`src/rtl/core_ctrl.sv`:
```
// core_ctrl: multi-cycle FETCH/DECODE/EXEC/MEM/WB sequencer for the RV32I datapath with memory handshakes, timeout trap and retired counter
module core_ctrl #(
  parameter int MEM_TIMEOUT = 255,
  parameter int CNT_W       = 8
) (
  input  logic        clk,
  input  logic        rst_n,
  input  logic [31:0] ins,
  input  logic        imem_ready,
  input  logic        dmem_ready,
  input  logic        br_eq,
  input  logic        br_lt,
  input  logic        br_ltu,
  output logic        imem_req,
  output logic        ir_write,
  output logic        dmem_req,
  output logic        dmem_we,
  output logic        pc_write,
  output logic [1:0]  pc_sel,
  output logic        regfile_write,
  output logic [1:0]  wb_sel,
  output logic        alu_src_a,
  output logic        alu_src_b,
  output logic [9:0]  alu_fn,
  output logic        halted,
  output logic [1:0]  trap_cause,
  output logic [31:0] instret
);
  localparam logic [2:0] IDLE   = 3'd0;
  localparam logic [2:0] FETCH  = 3'd1;
  localparam logic [2:0] DECODE = 3'd2;
  localparam logic [2:0] EXEC   = 3'd3;
  localparam logic [2:0] MEM    = 3'd4;
  localparam logic [2:0] WB     = 3'd5;
  localparam logic [2:0] TRAP   = 3'd6;
  localparam logic [6:0] OP_R     = 7'b0110011;
  localparam logic [6:0] OP_I     = 7'b0010011;
  localparam logic [6:0] OP_LD    = 7'b0000011;
  localparam logic [6:0] OP_ST    = 7'b0100011;
  localparam logic [6:0] OP_BR    = 7'b1100011;
  localparam logic [6:0] OP_JAL   = 7'b1101111;
  localparam logic [6:0] OP_JALR  = 7'b1100111;
  localparam logic [6:0] OP_LUI   = 7'b0110111;
  localparam logic [6:0] OP_AUIPC = 7'b0010111;
  logic [2:0]       state, state_nx;
  logic [CNT_W-1:0] cnt;
  logic [1:0]       cause_nx;
  logic             inc, timeout, taken, legal, alu_en;
  logic [6:0]       op;
  logic [2:0]       f3;
  logic [6:0]       f7;
  logic             is_r, is_i, is_ld, is_st, is_br, is_jal, is_jalr, is_lui, is_auipc;
  logic             unused_ins;
  assign op         = ins[6:0];
  assign f3         = ins[14:12];
  assign f7         = ins[31:25];
  assign unused_ins = ^ins[24:15];
  assign is_r       = op == OP_R;
  assign is_i       = op == OP_I;
  assign is_ld      = op == OP_LD;
  assign is_st      = op == OP_ST;
  assign is_br      = op == OP_BR;
  assign is_jal     = op == OP_JAL;
  assign is_jalr    = op == OP_JALR;
  assign is_lui     = op == OP_LUI;
  assign is_auipc   = op == OP_AUIPC;
  // branch funct3 010/011 have no defined condition, so they are rejected at decode
  assign legal   = is_r | is_i | is_ld | is_st | (is_br & (f3[2:1] != 2'b01)) |
                   is_jal | is_jalr | is_lui | is_auipc;
  assign taken   = (f3[2] ? (f3[1] ? br_ltu : br_lt) : br_eq) ^ f3[0];
  assign timeout = (MEM_TIMEOUT != 0) && (cnt == CNT_W'(MEM_TIMEOUT - 1));
  // ALU controls stay stable through MEM/WB so an unregistered ALU result remains valid
  assign alu_en    = (state == EXEC) | (state == MEM) | (state == WB);
  assign alu_src_a = alu_en & is_auipc;
  assign alu_src_b = alu_en & (is_i | is_ld | is_st | is_jalr | is_auipc | is_lui);
  assign alu_fn    = !alu_en ? 10'd0 :
                     is_r    ? {f7, f3} :
                     is_i    ? ((f3 == 3'b101) ? {f7, f3} : {7'd0, f3}) : 10'd0;
  assign halted    = state == TRAP;
  always_comb begin
    state_nx      = state;
    cause_nx      = trap_cause;
    inc           = 1'b0;
    imem_req      = 1'b0;
    ir_write      = 1'b0;
    dmem_req      = 1'b0;
    dmem_we       = 1'b0;
    pc_write      = 1'b0;
    pc_sel        = 2'd0;
    regfile_write = 1'b0;
    wb_sel        = 2'd0;
    case (state)
      IDLE: state_nx = FETCH;
      FETCH: begin
        imem_req = 1'b1;
        ir_write = imem_ready;
        state_nx = imem_ready ? DECODE : timeout ? TRAP : FETCH;
        cause_nx = (!imem_ready && timeout) ? 2'd2 : trap_cause;
      end
      DECODE: begin
        state_nx = legal ? EXEC : TRAP;
        cause_nx = legal ? trap_cause : 2'd1;
      end
      EXEC: begin
        pc_write = is_br;
        pc_sel   = {1'b0, is_br & taken};
        inc      = is_br;
        state_nx = is_br ? FETCH : (is_ld | is_st) ? MEM : WB;
      end
      MEM: begin
        dmem_req = 1'b1;
        dmem_we  = is_st;
        pc_write = dmem_ready & is_st;
        inc      = dmem_ready & is_st;
        state_nx = dmem_ready ? (is_st ? FETCH : WB) : timeout ? TRAP : MEM;
        cause_nx = (!dmem_ready && timeout) ? 2'd3 : trap_cause;
      end
      WB: begin
        regfile_write = |ins[11:7];
        wb_sel        = is_ld ? 2'd1 : (is_jal | is_jalr) ? 2'd2 : 2'd0;
        pc_write      = 1'b1;
        pc_sel        = is_jal ? 2'd1 : is_jalr ? 2'd2 : 2'd0;
        inc           = 1'b1;
        state_nx      = FETCH;
      end
      TRAP: state_nx = TRAP;
      default: state_nx = IDLE;
    endcase
  end
  always_ff @(posedge clk or negedge rst_n) begin
    if (!rst_n) begin
      state      <= IDLE;
      cnt        <= '0;
      trap_cause <= 2'd0;
      instret    <= 32'd0;
    end else begin
      state      <= state_nx;
      cnt        <= (state_nx == state && (state == FETCH || state == MEM)) ? cnt + 1'b1 : '0;
      trap_cause <= cause_nx;
      instret    <= instret + {31'd0, inc};
    end
  end
endmodule

```
`config.mk`:
```
export PLATFORM = asap7
export DESIGN_NAME = core_ctrl
export DESIGN_NICKNAME = d
export VERILOG_FILES = /design/src/rtl/core_ctrl.sv
export SDC_FILE = /design/constraint.sdc
export NUM_CORES = 1
export LEC_CHECK = 0
export CORE_MARGIN = 1.5
export CORE_UTILIZATION = 30
export CORNER = BC
export DETAILED_ROUTE_END_ITERATION = 10
export DONT_BUFFER_PORTS = 1
export SETUP_SLACK_MARGIN = 20.0
export SYNTH_ARGS = -nofsm -noshare
export SYNTH_HDL_FRONTEND = slang
export SYNTH_SLANG_ARGS = --single-unit
```
`constraint.sdc`:
```
# times in ps, capacitances in fF
create_clock -name clk -period 250 [get_ports clk]
set_input_delay 12.5 -clock clk [delete_from_list [all_inputs] [get_ports clk]]
set_output_delay 12.5 -clock clk [all_outputs]
set_load 2 [all_outputs]
```
==> results of run 1 <==
[worst max path at each step]
stage / start / endpoint / slack, ps
finish: state[2]$_DFF_PN0_ / instret[9]$_DFF_PN0_ / 20
global route: state[2]$_DFF_PN0_ / instret[9]$_DFF_PN0_ / 15
CTS: state[2]$_DFF_PN0_ / instret[9]$_DFF_PN0_ / 21
detailed placement: cnt[4]$_DFF_PN0_ / cnt[5]$_DFF_PN0_ / 22
global placement: state[2]$_DFF_PN0_ / instret[9]$_DFF_PN0_ / 21
floorplan: state[2]$_DFF_PN0_ / instret[16]$_DFF_PN0_ / 16
[critical path, cell delays in order, from the launching register on]
cell	delay (ps)
DFFASRHQNx1_ASAP7_75t_R	48
BUFx3_ASAP7_75t_R	19
INVx4_ASAP7_75t_R	7
AND3x1_ASAP7_75t_R	20
AND4x2_ASAP7_75t_R	30
OAI21x1_ASAP7_75t_R	14
BUFx6f_ASAP7_75t_R	18
OR5x1_ASAP7_75t_R	35
XNOR2x2_ASAP7_75t_R	22
[registers in the layout (all words and copies together), names as in the netlist]
signal,flops
cnt,8
state,3
instret,32
trap_cause,2
[area by class of cell]
cell class | instances | area [sq um] | area share
well taps | 84 | 2.45 | 0.0505
clock inverters | 3 | 0.510 | 0.0105
clock buffers | 5 | 0.510 | 0.0105
tie cells | 45 | 1.97 | 0.0406
flip-flops and latches | 45 | 17.1 | 0.352
repair buffers | 28 | 2.42 | 0.0499
multi-input cells | 189 | 21.4 | 0.441
inverters | 49 | 2.20 | 0.0454
[per-stage QoR]
step | hold WS [ps] | worst slack [ps] | cells | power, mW
after detailed placement | -3.39 | 21.5 | 422 | 0.583
final | 0.276 | 20.5 | 448 | 0.783
after global routing | 1.71 | 15.4 | 448 | 0.815
after global placement | -3.15 | 21.0 | 422 | 0.582
after floorplan | -4.40 | 15.7 | 340 | 0.551
after CTS | 0.445 | 21.5 | 443 | 0.780
[per-layer routing]
metal	vias to the layer above	global-route usage
M1	1054	-
M2	1596	0.105
M3	170	0.0943
M4	71	0.0146
M5	0	0.0229
M6	0	0
M7	-	0
[cell usage in the layout, fill, tap and decap left out, drive strengths merged, types with 3 or more instances in the layout]
cell type / count
AND5: 4
AND4: 3
OR3: 29
INV: 51
AOI21: 4
NAND2: 6
OA211: 5
NOR2: 15
OR5: 8
AO21: 8
BUF: 33
AND3: 14
OR2: 6
OR4: 18
OAI21: 8
DFFASRHQN: 45
OA21: 5
TIEHI: 45
XNOR2: 33
AND2: 19
[cell usage after synthesis]
cell type and instances:
OA21x2_ASAP7_75t_R 5, BUFx6f_ASAP7_75t_R 3, OR3x1_ASAP7_75t_R 28, AOI21x1_ASAP7_75t_R 4, AO32x1_ASAP7_75t_R 1, XNOR2x1_ASAP7_75t_R 15, AND4x1_ASAP7_75t_R 1, OR2x2_ASAP7_75t_R 6
BUFx4f_ASAP7_75t_R 1, NAND2x1_ASAP7_75t_R 6, TIEHIx1_ASAP7_75t_R 1, OA211x2_ASAP7_75t_R 5, AO21x1_ASAP7_75t_R 8, NOR2x1_ASAP7_75t_R 15, AND4x2_ASAP7_75t_R 2, AND2x2_ASAP7_75t_R 19
INVx4_ASAP7_75t_R 1, BUFx2_ASAP7_75t_R 5, AND5x1_ASAP7_75t_R 4, DFFASRHQNx1_ASAP7_75t_R 45, OR4x1_ASAP7_75t_R 18, XOR2x2_ASAP7_75t_R 1, AO221x1_ASAP7_75t_R 1, NOR3x1_ASAP7_75t_R 1
XNOR2x2_ASAP7_75t_R 18, OR3x2_ASAP7_75t_R 1, BUFx3_ASAP7_75t_R 3, INVx1_ASAP7_75t_R 48, AND3x1_ASAP7_75t_R 14, OAI21x1_ASAP7_75t_R 8, OR5x1_ASAP7_75t_R 8
[power groups by stage]
stage	Sequential (mW)	Clock [mW]	Combinational [mW]
after floorplan	0.275	0	0.276
final	0.275	0.161	0.347
after global placement	0.284	0	0.297
after detailed placement	0.285	0	0.299
after global routing	0.278	0.173	0.364
after CTS	0.276	0.165	0.339
[repair_timing]
item | CTS | global route
pin swaps | 8 | 4
endpoints found under the hold margin | 49 | 0
hold buffers | 7 | 0
setup endpoints to repair | 14 | 19
gates cloned | 1 | 1
resized for setup | 13 | 2
setup buffers | 5 | 4
[kinds of logic (layout without fill, tap and decap cells)]
family,after synthesis,after routing,share of synthesized area
simple gates,123,123,0.280
buf+inv,61,85,0.0819
flops,45,45,0.415
xor+xnor,34,34,0.138
compound gates,32,32,0.0840
other cells,1,45,0.00106
==> flow_summary.html, run 1 <==
<table>
<tr><th>Metric</th><th>Value</th></tr>
<tr><th colspan="2">Clock tree</th></tr>
<tr><td>Clk Latency, worst-skew pair</td><td>44 ps</td></tr>
<tr><td>TritonCTS clock tree</td><td>done</td></tr>
<tr><td>CTS clk-pin slew, worst paths</td><td>22 ps</td></tr>
<tr><td>Library cell used as clock root buffer</td><td>BUFx4_ASAP7_75t_R</td></tr>
<tr><td>Total number of clock tree sinks</td><td>45</td></tr>
<tr><td>CTS H-tree lvls</td><td>2</td></tr>
<tr><td>Clock buffers created by TritonCTS</td><td>5</td></tr>
<tr><td>Maximum buffer depth of the clock tree</td><td>2</td></tr>
<tr><th colspan="2">Finish</th></tr>
<tr><td>Share of post-route cells with drive strength above 1</td><td>0.272</td></tr>
<tr><td>Number of nets in the layout</td><td>402</td></tr>
<tr><td>Layout-stage area growth over the synthesis result</td><td>17.9%</td></tr>
<tr><td>ANT cells</td><td>0</td></tr>
<tr><td>Finished Core Util</td><td>0.367</td></tr>
<tr><td>Fillers</td><td>roughly 630</td></tr>
<tr><td>Post-layout instance area</td><td>48.5 sq um</td></tr>
<tr><th colspan="2">Route</th></tr>
<tr><td>Total M4 wirelength after detailed routing</td><td>around 70 microns</td></tr>
<tr><td>Post-detailed-route count of antenna-violating nets</td><td>0</td></tr>
<tr><td>DRC violations left</td><td>0</td></tr>
<tr><td>Routed wire length per instance</td><td>1.98 microns</td></tr>
<tr><td>Wire length on M3</td><td>422 microns</td></tr>
<tr><td>Vias post-DR</td><td>between 2000 and 3000</td></tr>
<tr><td>Post-detailed-routing wire length</td><td>888 microns</td></tr>
<tr><td>Drt initial violations</td><td>63</td></tr>
<tr><td>Highest routing layer actually used</td><td>M5</td></tr>
<tr><td>Vias per std cell</td><td>6.45</td></tr>
<tr><td>Drt first pass iters</td><td>3</td></tr>
<tr><td>DRT M2 WL</td><td>between 300 and 400 microns</td></tr>
<tr><th colspan="2">Synth</th></tr>
<tr><td>Leading cell types by total area after synthesis</td><td>DFFASRHQNx1_ASAP7_75t_R, XNOR2x2_ASAP7_75t_R, XNOR2x1_ASAP7_75t_R, OR3x1_ASAP7_75t_R, INVx1_ASAP7_75t_R</td></tr>
<tr><td>Number of standard cells after synthesis</td><td>296</td></tr>
<tr><td>Share of the yosys chip area belonging to registers</td><td>0.415</td></tr>
<tr><td>Count of state elements after synthesis</td><td>45</td></tr>
<tr><td>Synth Cell Area</td><td>41.1 sq um</td></tr>
<tr><td>Share of the synthesized area in the top cell type</td><td>0.415</td></tr>
<tr><td>Unique cell type count in the Yosys netlist</td><td>31</td></tr>
<tr><td>Dominant cell type by area after synthesis</td><td>DFFASRHQNx1_ASAP7_75t_R</td></tr>
<tr><td>Mean area per synthesized cell</td><td>approximately 0.14 sq um</td></tr>
<tr><td>Total of warnings raised by yosys</td><td>1</td></tr>
<tr><th colspan="2">Die</th></tr>
<tr><td>Effective utilization at floorplan</td><td>0.311</td></tr>
<tr><td>Top Ports</td><td>96</td></tr>
<tr><td>Std cell rows</td><td>42</td></tr>
<tr><td>Height of the die</td><td>14.7 microns</td></tr>
<tr><td>Die ar.</td><td>around 220 sq um</td></tr>
<tr><td>Total core area</td><td>132 sq um</td></tr>
<tr><td>Die width</td><td>14.7 microns</td></tr>
<tr><th colspan="2">STA</th></tr>
<tr><td># setup viols final</td><td>0</td></tr>
<tr><td>Final-report hold violation count</td><td>0</td></tr>
<tr><td>Aggregate negative setup slack</td><td>0 ps</td></tr>
<tr><td>Final critical delay including setup and external delays</td><td>230 ps</td></tr>
<tr><td>Maximum clock skew at final layout</td><td>around 3.2 ps</td></tr>
<tr><td>Relative slew slack</td><td>0.520</td></tr>
<tr><td>Unrepaired setup endpoints after global routing</td><td>true</td></tr>
<tr><td>Max Transition Viols Final</td><td>0</td></tr>
<tr><td>Tcrit/Tclk final</td><td>0.918</td></tr>
<tr><td>FMAX</td><td>4360 MHz</td></tr>
<tr><td>Least-Margin Pin Slew</td><td>154 ps</td></tr>
<tr><th colspan="2">Setup path</th></tr>
<tr><td>Type of origin of the critical path</td><td>flop</td></tr>
<tr><td>Reg-to-reg endpoint</td><td>instret[9]$_DFF_PN0_</td></tr>
<tr><td>Worst R2R Setup Slack</td><td>between 20 and 25 ps</td></tr>
<tr><td>Worst endpoint required time</td><td>282 ps</td></tr>
<tr><td>Worst-case reg-to-reg path depth</td><td>8</td></tr>
<tr><td>Data arrival time of the critical path</td><td>~260 ps</td></tr>
<tr><td>Worst Path Max Fanout</td><td>7</td></tr>
<tr><td>Worst R2R Start</td><td>state[2]$_DFF_PN0_</td></tr>
<tr><td>Category of the most critical setup path</td><td>flop to flop</td></tr>
<tr><td>Crit end category</td><td>flop</td></tr>
<tr><th colspan="2">Placement</th></tr>
<tr><td>Dpl hpwl</td><td>~660 microns</td></tr>
<tr><td>Count of input and output buffers</td><td>0</td></tr>
<tr><td>DP Area</td><td>45.3 sq um</td></tr>
<tr><td>GP Congestion</td><td>about 0.55</td></tr>
<tr><th colspan="2">Power and ir drop</th></tr>
<tr><td>Leakage Power</td><td>25.2 nW</td></tr>
<tr><td>Power density over the cells</td><td>16100 mW/mm^2</td></tr>
<tr><td>Sequential power share</td><td>0.352</td></tr>
<tr><td>Portion of total power attributed to the clock network</td><td>0.205</td></tr>
<tr><td>Maximum VDD drop</td><td>3620 uV</td></tr>
<tr><td>Switch share</td><td>0.411</td></tr>
<tr><td>Power Internal</td><td>approximately 0.46 mW</td></tr>
<tr><td>P_sw</td><td>roughly 0.32 mW</td></tr>
<tr><td>Combinational fraction of design power</td><td>0.443</td></tr>
<tr><th colspan="2">Worst hold path</th></tr>
<tr><td>Endpoint of the worst hold path</td><td>trap_cause[0]$_DFFE_PN0P_</td></tr>
<tr><td>Worst hold path startpoint</td><td>ins[13]</td></tr>
<tr><td>Number of cells on the worst hold path</td><td>5</td></tr>
<tr><td>Worst min-delay path category</td><td>primary input to flop</td></tr>
<tr><th colspan="2">Global route</th></tr>
<tr><td>Vias in the first global route</td><td>2611</td></tr>
<tr><td>Maximum number of pins on one net before global-route repair</td><td>46</td></tr>
<tr><td>Total routing resource utilization after global routing</td><td>0.0483</td></tr>
<tr><td>Global-route wire length before repair</td><td>between 1 and 1.5 mm</td></tr>
<tr><td>GRT Residual Overflow</td><td>0</td></tr>
<tr><th colspan="2">Job</th></tr>
<tr><td>Maximum Capacitance Violations</td><td>0</td></tr>
<tr><th colspan="2">Status</th></tr>
<tr><td>Result of the run</td><td>complete, no violations</td></tr>
</table>
(Power assumes the default switching activity.)
==> inputs of run 2 (changes only) <==
--- a/config.mk
+++ b/config.mk
@@ -10,6 +10,7 @@
 export CORNER = BC
 export DETAILED_ROUTE_END_ITERATION = 10
 export DONT_BUFFER_PORTS = 1
+export REMOVE_ABC_BUFFERS = 1
 export SETUP_SLACK_MARGIN = 20.0
 export SYNTH_ARGS = -nofsm -noshare
 export SYNTH_HDL_FRONTEND = slang
==> flow_summary.html, run 2 (same netlist as run 1, synthesis figures left out) <==
<table>
<tr><th>Metric</th><th>Value</th></tr>
<tr><th colspan="2">Power and ir drop</th></tr>
<tr><td>Sequential power share</td><td>0.354</td></tr>
<tr><td>P_sw</td><td>0.304 mW</td></tr>
<tr><td>Leakage Power</td><td>24.9 nW</td></tr>
<tr><td>Portion of total power attributed to the clock network</td><td>0.196</td></tr>
<tr><td>Switch share</td><td>0.388</td></tr>
<tr><td>Maximum VDD drop</td><td>3870 uV</td></tr>
<tr><td>Power density over the cells</td><td>roughly 16000 mW/mm^2</td></tr>
<tr><td>Combinational fraction of design power</td><td>0.450</td></tr>
<tr><td>Power Internal</td><td>0.481 mW</td></tr>
<tr><th colspan="2">STA</th></tr>
<tr><td>Relative slew slack</td><td>0.527</td></tr>
<tr><td>Final critical delay including setup and external delays</td><td>~230 ps</td></tr>
<tr><td>Aggregate negative setup slack</td><td>0 ps</td></tr>
<tr><td>Final-report hold violation count</td><td>0</td></tr>
<tr><td>Tcrit/Tclk final</td><td>0.912</td></tr>
<tr><td>Unrepaired setup endpoints after global routing</td><td>false</td></tr>
<tr><td>PnR worst setup slack</td><td>between 20 and 25 ps</td></tr>
<tr><td># setup viols final</td><td>0</td></tr>
<tr><td>Least-Margin Pin Slew</td><td>~150 ps</td></tr>
<tr><td>FMAX</td><td>4390 MHz</td></tr>
<tr><td>Max Transition Viols Final</td><td>0</td></tr>
<tr><td>Maximum clock skew at final layout</td><td>3.17 ps</td></tr>
<tr><th colspan="2">Finish</th></tr>
<tr><td>Number of nets in the layout</td><td>402</td></tr>
<tr><td>Commonest non-fill, non-tap cells in the layout</td><td>INVx1_ASAP7_75t_R, DFFASRHQNx1_ASAP7_75t_R, TIEHIx1_ASAP7_75t_R</td></tr>
<tr><td>Leading registers by flop count</td><td>instret x32, cnt x8, state x3</td></tr>
<tr><td>Layout-stage area growth over the synthesis result</td><td>17.3%</td></tr>
<tr><td>Commonest non-fill, non-tap cell in the layout</td><td>INVx1_ASAP7_75t_R</td></tr>
<tr><td>Fillers</td><td>620</td></tr>
<tr><td>Register Area</td><td>between 15 and 20 sq um</td></tr>
<tr><td>Register containing the most flip-flops in the final layout</td><td>instret</td></tr>
<tr><td>Share of post-route cells with drive strength above 1</td><td>0.273</td></tr>
<tr><td>Largest register FFs</td><td>32</td></tr>
<tr><td>ANT cells</td><td>0</td></tr>
<tr><td>Post-Layout Cell Count</td><td>447</td></tr>
<tr><td>Multi-input gate area</td><td>21.4 sq um</td></tr>
<tr><th colspan="2">Global route</th></tr>
<tr><td>Maximum number of pins on one net before global-route repair</td><td>46</td></tr>
<tr><td>Total routing resource utilization after global routing</td><td>0.0464</td></tr>
<tr><td>Vias in the first global route</td><td>~2600</td></tr>
<tr><td>Global-route wire length before repair</td><td>approximately 1.3 mm</td></tr>
<tr><td>GRT Residual Overflow</td><td>0</td></tr>
<tr><th colspan="2">Die</th></tr>
<tr><td>Total core area</td><td>132 sq um</td></tr>
<tr><td>Effective utilization at floorplan</td><td>0.311</td></tr>
<tr><td>Top Ports</td><td>96</td></tr>
<tr><td>Height of the die</td><td>between 10 and 15 microns</td></tr>
<tr><td>Die ar.</td><td>216 sq um</td></tr>
<tr><td>Die width</td><td>14.7 microns</td></tr>
<tr><td>Std cell rows</td><td>42</td></tr>
<tr><th colspan="2">Route</th></tr>
<tr><td>Post-detailed-routing wire length</td><td>879 microns</td></tr>
<tr><td>DRC violations left</td><td>0</td></tr>
<tr><td>DRT M2 WL</td><td>313 microns</td></tr>
<tr><td>Routed wire length per instance</td><td>1.97 microns</td></tr>
<tr><td>Post-detailed-route count of antenna-violating nets</td><td>0</td></tr>
<tr><td>Vias post-DR</td><td>about 2900</td></tr>
<tr><td>Total M4 wirelength after detailed routing</td><td>between 150 and 200 microns</td></tr>
<tr><td>Drt initial violations</td><td>123</td></tr>
<tr><td>Drt first pass iters</td><td>2</td></tr>
<tr><td>Wire length on M3</td><td>392 microns</td></tr>
<tr><td>Vias per std cell</td><td>6.45</td></tr>
<tr><th colspan="2">Setup path</th></tr>
<tr><td>WP buf/inv</td><td>1</td></tr>
<tr><td>Data arrival time of the critical path</td><td>258 ps</td></tr>
<tr><td>Crit end category</td><td>flop</td></tr>
<tr><td>List of cells traversed by the critical path</td><td>OR3x1 &gt; OR3x1 &gt; OR5x1 &gt; BUFx3 &gt; OR3x1 &gt; XNOR2x2</td></tr>
<tr><td>Family of cells with the greatest summed delay on the critical path</td><td>simple AND/OR/NAND/NOR gates</td></tr>
<tr><td>Worst endpoint required time</td><td>about 280 ps</td></tr>
<tr><td>Type of origin of the critical path</td><td>flop</td></tr>
<tr><td>Critical Path Max Stage Delay</td><td>a little under 50 ps</td></tr>
<tr><td>Worst Path Max Fanout</td><td>18</td></tr>
<tr><td>Cell with the most instances on the worst path</td><td>OR3x1_ASAP7_75t_R</td></tr>
<tr><td>Master of the slowest instance on the critical path</td><td>DFFASRHQNx1_ASAP7_75t_R</td></tr>
<tr><td>Category of the most critical setup path</td><td>flop to flop</td></tr>
<tr><th colspan="2">Clock tree</th></tr>
<tr><td>CTS clk-pin slew, worst paths</td><td>19 ps</td></tr>
<tr><td>Clock buffers created by TritonCTS</td><td>5</td></tr>
<tr><td>Library cell used as clock root buffer</td><td>BUFx4_ASAP7_75t_R</td></tr>
<tr><td>CTS H-tree lvls</td><td>2</td></tr>
<tr><td>TritonCTS clock tree</td><td>done</td></tr>
<tr><td>Clk Latency, worst-skew pair</td><td>42 ps</td></tr>
<tr><td>Total number of clock tree sinks</td><td>45</td></tr>
<tr><td>Maximum buffer depth of the clock tree</td><td>2</td></tr>
<tr><th colspan="2">Worst hold path</th></tr>
<tr><td>Worst min-delay path category</td><td>primary input to flop</td></tr>
<tr><th colspan="2">Placement</th></tr>
<tr><td>Pre-CTS WS</td><td>24.4 ps</td></tr>
<tr><td>Count of input and output buffers</td><td>0</td></tr>
<tr><td>Count of placed standard cells including taps</td><td>about 420</td></tr>
<tr><td>Dpl hpwl</td><td>671 microns</td></tr>
<tr><td>GP Congestion</td><td>0.569</td></tr>
<tr><th colspan="2">Job</th></tr>
<tr><td>Maximum Capacitance Violations</td><td>0</td></tr>
<tr><th colspan="2">Status</th></tr>
<tr><td>Result of the run</td><td>complete, no violations</td></tr>
</table>
==> run 2: metrics by stage <==
| stage | util | hold slack, ps | area (sq um) | power [mW] |
|---|---|---|---|---|
| after floorplan | - | -4.40 | 41.9 | 0.531 |
| after global placement | 0.343 | -3.22 | 45.4 | 0.582 |
| after detailed placement | 0.343 | -3.20 | 45.4 | 0.585 |
| after CTS | 0.356 | 0.0216 | 47.1 | 0.769 |
| after global routing | 0.365 | 1.20 | 48.2 | 0.816 |
| final | 0.365 | 2.31 | 48.2 | 0.785 |
==> run 2: metal layers <==
layer / GRT usage / vias up / share of wire
M5: 0.00826 / 0 / 0.024
M4: 0.0339 / 21 / 0.17
M6: 0 / 0 / 0
M2: 0.0968 / 1604 / 0.36
M1: - / 1051 / -
M7: 0 / - / 0
M3: 0.0891 / 208 / 0.45
==> run 2: cell type report <==
type                    instances  area share
inverters                      49      0.0453
well taps                      84      0.0508
repair buffers                 28      0.0499
multi-input cells             189       0.444
flip-flops and latches         45       0.354
tie cells                      45      0.0408
clock buffers                   7      0.0157
==> run 2: power groups by stage <==
stage | logic, mW | registers, mW | clock network (mW)
after detailed placement | 0.297 | 0.288 | 0
after global routing | 0.369 | 0.282 | 0.166
final | 0.353 | 0.278 | 0.154
after CTS | 0.332 | 0.278 | 0.159
after global placement | 0.295 | 0.287 | 0
after floorplan | 0.243 | 0.288 | 0
==> run 2: path summary, 6_finish.rpt <==
path                                                start  depth (start not counted)  slack (ps)                        end
worst max-delay path                 instret[7]$_DFF_PN0_                          6          22      instret[18]$_DFF_PN0_
worst min-delay path                           imem_ready                          3           2  trap_cause[0]$_DFFE_PN0P_
worst max register to register       instret[7]$_DFF_PN0_                          6          22      instret[18]$_DFF_PN0_
worst min register to register  trap_cause[0]$_DFFE_PN0P_                          1          39  trap_cause[0]$_DFFE_PN0P_
max in group asynchronous                           rst_n                          2         211  trap_cause[1]$_DFFE_PN0P_
min in group asynchronous                           rst_n                          2           8      instret[19]$_DFF_PN0_
==> run 2: timing repair <==
action	CTS	global route
endpoints found under the setup margin	7	17
hold endpoints to repair	49	3
resized for setup	3	11
setup buffers	4	5
pin swaps	1	9
hold buffers	5	2
==> run 2: worst register-to-register path, stage by stage (launching register included) <==
cell and delay (ps):
DFFASRHQNx1_ASAP7_75t_R 49, OR3x1_ASAP7_75t_R 28, OR3x1_ASAP7_75t_R 27, OR5x1_ASAP7_75t_R 34
BUFx3_ASAP7_75t_R 24, OR3x1_ASAP7_75t_R 32, XNOR2x2_ASAP7_75t_R 22
==> inputs of run 3 (changes only) <==
--- a/config.mk
+++ b/config.mk
@@ -11,7 +11,7 @@
 export DETAILED_ROUTE_END_ITERATION = 10
 export DONT_BUFFER_PORTS = 1
 export REMOVE_ABC_BUFFERS = 1
-export SETUP_SLACK_MARGIN = 20.0
+export SLEW_MARGIN = 20
 export SYNTH_ARGS = -nofsm -noshare
 export SYNTH_HDL_FRONTEND = slang
 export SYNTH_SLANG_ARGS = --single-unit
==> constraint.sdc (replaced) <==
# times in ps, capacitances in fF
create_clock -name clk -period 250 [get_ports clk]
set_input_delay 25 -clock clk [delete_from_list [all_inputs] [get_ports clk]]
set_output_delay 25 -clock clk [all_outputs]
set_load 2 [all_outputs]
==> flow_summary.html, run 3 (same netlist as run 1, synthesis figures left out) <==
<table>
<tr><th>Metric</th><th>Value</th></tr>
<tr><th colspan="2">Finish</th></tr>
<tr><td>Multi-input gate area</td><td>approximately 21 sq um</td></tr>
<tr><td>Register Area</td><td>17.1 sq um</td></tr>
<tr><td>ANT cells</td><td>0</td></tr>
<tr><td>Fillers</td><td>627</td></tr>
<tr><td>Leading registers by flop count</td><td>instret x32, cnt x8, state x3</td></tr>
<tr><td>Largest register FFs</td><td>32</td></tr>
<tr><td>Commonest non-fill, non-tap cell in the layout</td><td>INVx1_ASAP7_75t_R</td></tr>
<tr><td>Register containing the most flip-flops in the final layout</td><td>instret</td></tr>
<tr><td>Share of post-route cells with drive strength above 1</td><td>0.250</td></tr>
<tr><td>Number of nets in the layout</td><td>395</td></tr>
<tr><td>Post-Layout Cell Count</td><td>440</td></tr>
<tr><td>Layout-stage area growth over the synthesis result</td><td>14.6%</td></tr>
<tr><td>Commonest non-fill, non-tap cells in the layout</td><td>INVx1_ASAP7_75t_R, DFFASRHQNx1_ASAP7_75t_R, TIEHIx1_ASAP7_75t_R</td></tr>
<tr><th colspan="2">Route</th></tr>
<tr><td>Vias per std cell</td><td>6.23</td></tr>
<tr><td>Post-detailed-routing wire length</td><td>around 850 microns</td></tr>
<tr><td>Post-detailed-route count of antenna-violating nets</td><td>0</td></tr>
<tr><td>DRC violations left</td><td>0</td></tr>
<tr><td>Vias post-DR</td><td>~2700</td></tr>
<tr><td>Routed wire length per instance</td><td>1.93 microns</td></tr>
<tr><td>Drt initial violations</td><td>roughly 150</td></tr>
<tr><td>Drt first pass iters</td><td>3</td></tr>
<tr><th colspan="2">Power and ir drop</th></tr>
<tr><td>Leakage Power</td><td>~24 nW</td></tr>
<tr><td>Power density over the cells</td><td>roughly 16000 mW/mm^2</td></tr>
<tr><td>Maximum VDD drop</td><td>3240 uV</td></tr>
<tr><th colspan="2">Setup path</th></tr>
<tr><td>Worst R2R Start</td><td>state[0]$_DFF_PN0_</td></tr>
<tr><td>Crit end category</td><td>output pin</td></tr>
<tr><td>Worst R2R Setup Slack</td><td>around 17 ps</td></tr>
<tr><td>Crit. Startpoint</td><td>state[0]$_DFF_PN0_</td></tr>
<tr><td>Type of origin of the critical path</td><td>flop</td></tr>
<tr><td>Category of the most critical setup path</td><td>flop to output pin</td></tr>
<tr><td>Worst-case reg-to-reg path depth</td><td>8</td></tr>
<tr><td>Endpoint of the worst setup timing path</td><td>alu_fn[7]</td></tr>
<tr><td>Worst Path Max Fanout</td><td>7</td></tr>
<tr><td>Data arrival time of the critical path</td><td>218 ps</td></tr>
<tr><td>Reg-to-reg endpoint</td><td>instret[9]$_DFF_PN0_</td></tr>
<tr><td>Worst endpoint required time</td><td>approximately 230 ps</td></tr>
<tr><th colspan="2">STA</th></tr>
<tr><td>Final critical delay including setup and external delays</td><td>around 240 ps</td></tr>
<tr><td>Max Transition Viols Final</td><td>0</td></tr>
<tr><td>Least-Margin Pin Slew</td><td>153 ps</td></tr>
<tr><td>FMAX</td><td>a little over 4000 MHz</td></tr>
<tr><td># setup viols final</td><td>0</td></tr>
<tr><td>Maximum clock skew at final layout</td><td>3.32 ps</td></tr>
<tr><td>Tcrit/Tclk final</td><td>0.972</td></tr>
<tr><td>Final-report hold violation count</td><td>0</td></tr>
<tr><td>Relative slew slack</td><td>0.521</td></tr>
<tr><td>Smallest hold slack</td><td>approximately 7.5 ps</td></tr>
<tr><th colspan="2">Clock tree</th></tr>
<tr><td>TritonCTS clock tree</td><td>done</td></tr>
<tr><td>Maximum buffer depth of the clock tree</td><td>2</td></tr>
<tr><td>CTS H-tree lvls</td><td>2</td></tr>
<tr><td>Clk Latency, worst-skew pair</td><td>43 ps</td></tr>
<tr><td>Library cell used as clock root buffer</td><td>BUFx4_ASAP7_75t_R</td></tr>
<tr><td>Clock buffers created by TritonCTS</td><td>5</td></tr>
<tr><td>CTS clk-pin slew, worst paths</td><td>20 ps</td></tr>
<tr><td>Total number of clock tree sinks</td><td>45</td></tr>
<tr><th colspan="2">Worst hold path</th></tr>
<tr><td>Worst min-delay path category</td><td>primary input to async pin</td></tr>
<tr><th colspan="2">Placement</th></tr>
<tr><td>Count of placed standard cells including taps</td><td>424</td></tr>
<tr><td>Dpl hpwl</td><td>~670 microns</td></tr>
<tr><td>Count of input and output buffers</td><td>0</td></tr>
<tr><td>GP Congestion</td><td>0.570</td></tr>
<tr><th colspan="2">Global route</th></tr>
<tr><td>GRT Residual Overflow</td><td>0</td></tr>
<tr><td>Total routing resource utilization after global routing</td><td>0.0466</td></tr>
<tr><td>Maximum number of pins on one net before global-route repair</td><td>46</td></tr>
<tr><td>Vias in the first global route</td><td>about 2700</td></tr>
<tr><td>Global-route wire length before repair</td><td>between 1 and 1.5 mm</td></tr>
<tr><th colspan="2">Die</th></tr>
<tr><td>Die ar.</td><td>between 200 and 250 sq um</td></tr>
<tr><td>Die width</td><td>14.7 microns</td></tr>
<tr><td>Top Ports</td><td>96</td></tr>
<tr><td>Total core area</td><td>132 sq um</td></tr>
<tr><td>Std cell rows</td><td>42</td></tr>
<tr><td>Effective utilization at floorplan</td><td>0.311</td></tr>
<tr><td>Height of the die</td><td>14.7 microns</td></tr>
<tr><th colspan="2">Job</th></tr>
<tr><td>Maximum Capacitance Violations</td><td>0</td></tr>
<tr><th colspan="2">Status</th></tr>
<tr><td>Result of the run</td><td>complete, no violations</td></tr>
</table>
==> run 3: cell types whose count changed in the layout (fill, tap and decap cells not counted), sizes merged <==
| cell | delta |
|---|---|
| BUF | -7 |
==> run 3: power breakdown <==
| part | switching [mW] | internal, mW |
|---|---|---|
| registers | 0.0399 | 0.235 |
| clock network | 0.0851 | 0.0713 |
| logic | 0.177 | 0.160 |
| total | 0.302 | 0.466 |
==> run 3: critical path, stage by stage, from the launching register on <==
cell and delay [ps]:
DFFASRHQNx1_ASAP7_75t_R 45, INVx1_ASAP7_75t_R 12, AND3x2_ASAP7_75t_R 25, AO21x2_ASAP7_75t_R 17
AND5x2_ASAP7_75t_R 33, OA21x2_ASAP7_75t_R 23, AND2x2_ASAP7_75t_R 20
==> run 3: worst min-delay path by stage <==
stage / start / endpoint / slack (ps) / depth (start not counted)
floorplan: rst_n / cnt[0]$_DFF_PN0_ / 8 / 0
global placement: rst_n / instret[20]$_DFF_PN0_ / 9 / 0
detailed placement: rst_n / instret[19]$_DFF_PN0_ / 9 / 0
CTS: dmem_ready / state[1]$_DFF_PN0_ / 10 / 4
global route: dmem_ready / state[1]$_DFF_PN0_ / 9 / 4
finish: rst_n / instret[19]$_DFF_PN0_ / 7 / 1
==> run 3: final cells by class <==
cell class / count / share of cell area
Clock buffer: 7 / 0.0161
Inverter: 49 / 0.0464
Multi-Input combinational cell: 189 / 0.443
Sequential cell: 45 / 0.362
Tap cell: 84 / 0.0520
Tie cell: 45 / 0.0418
Timing Repair Buffer: 21 / 0.0390
==> run 3: what timing repair did <==
| action | CTS | global route |
|---|---|---|
| setup buffers | 4 | 1 |
| pin swaps | 0 | 0 |
| cloned | 0 | 0 |
| hold buffers | 4 | 0 |
| setup endpoints to repair | 7 | 7 |
| gates resized for setup | 1 | 2 |
| hold endpoints to repair | 47 | 0 |
==> run 3: per-stage QoR <==
| stage | TNS, ps | utilization | setup slack (ps) | power (mW) | cell area, sq um |
|---|---|---|---|---|---|
| finish | 0 | 0.356 | 7.00 | 0.768 | 47.1 |
| global route | -0.433 | 0.356 | -0.160 | 0.797 | 47.1 |
| CTS | 0 | 0.354 | 0.927 | 0.769 | 46.8 |
| detailed placement | 0 | 0.343 | 23.9 | 0.586 | 45.4 |
| global placement | 0 | 0.343 | 25.1 | 0.582 | 45.4 |
| floorplan | -52.6 | - | -11.0 | 0.531 | 41.9 |
==> run 3: per-layer routing <==
metal  global-route usage  wire [microns]  part of all wire
M7                      0               0                 0
M6                      0               0                 0
M5                0.00884              24             0.028
M4                 0.0350             153              0.18
M3                 0.0885             362              0.43
M2                 0.0970             308              0.36
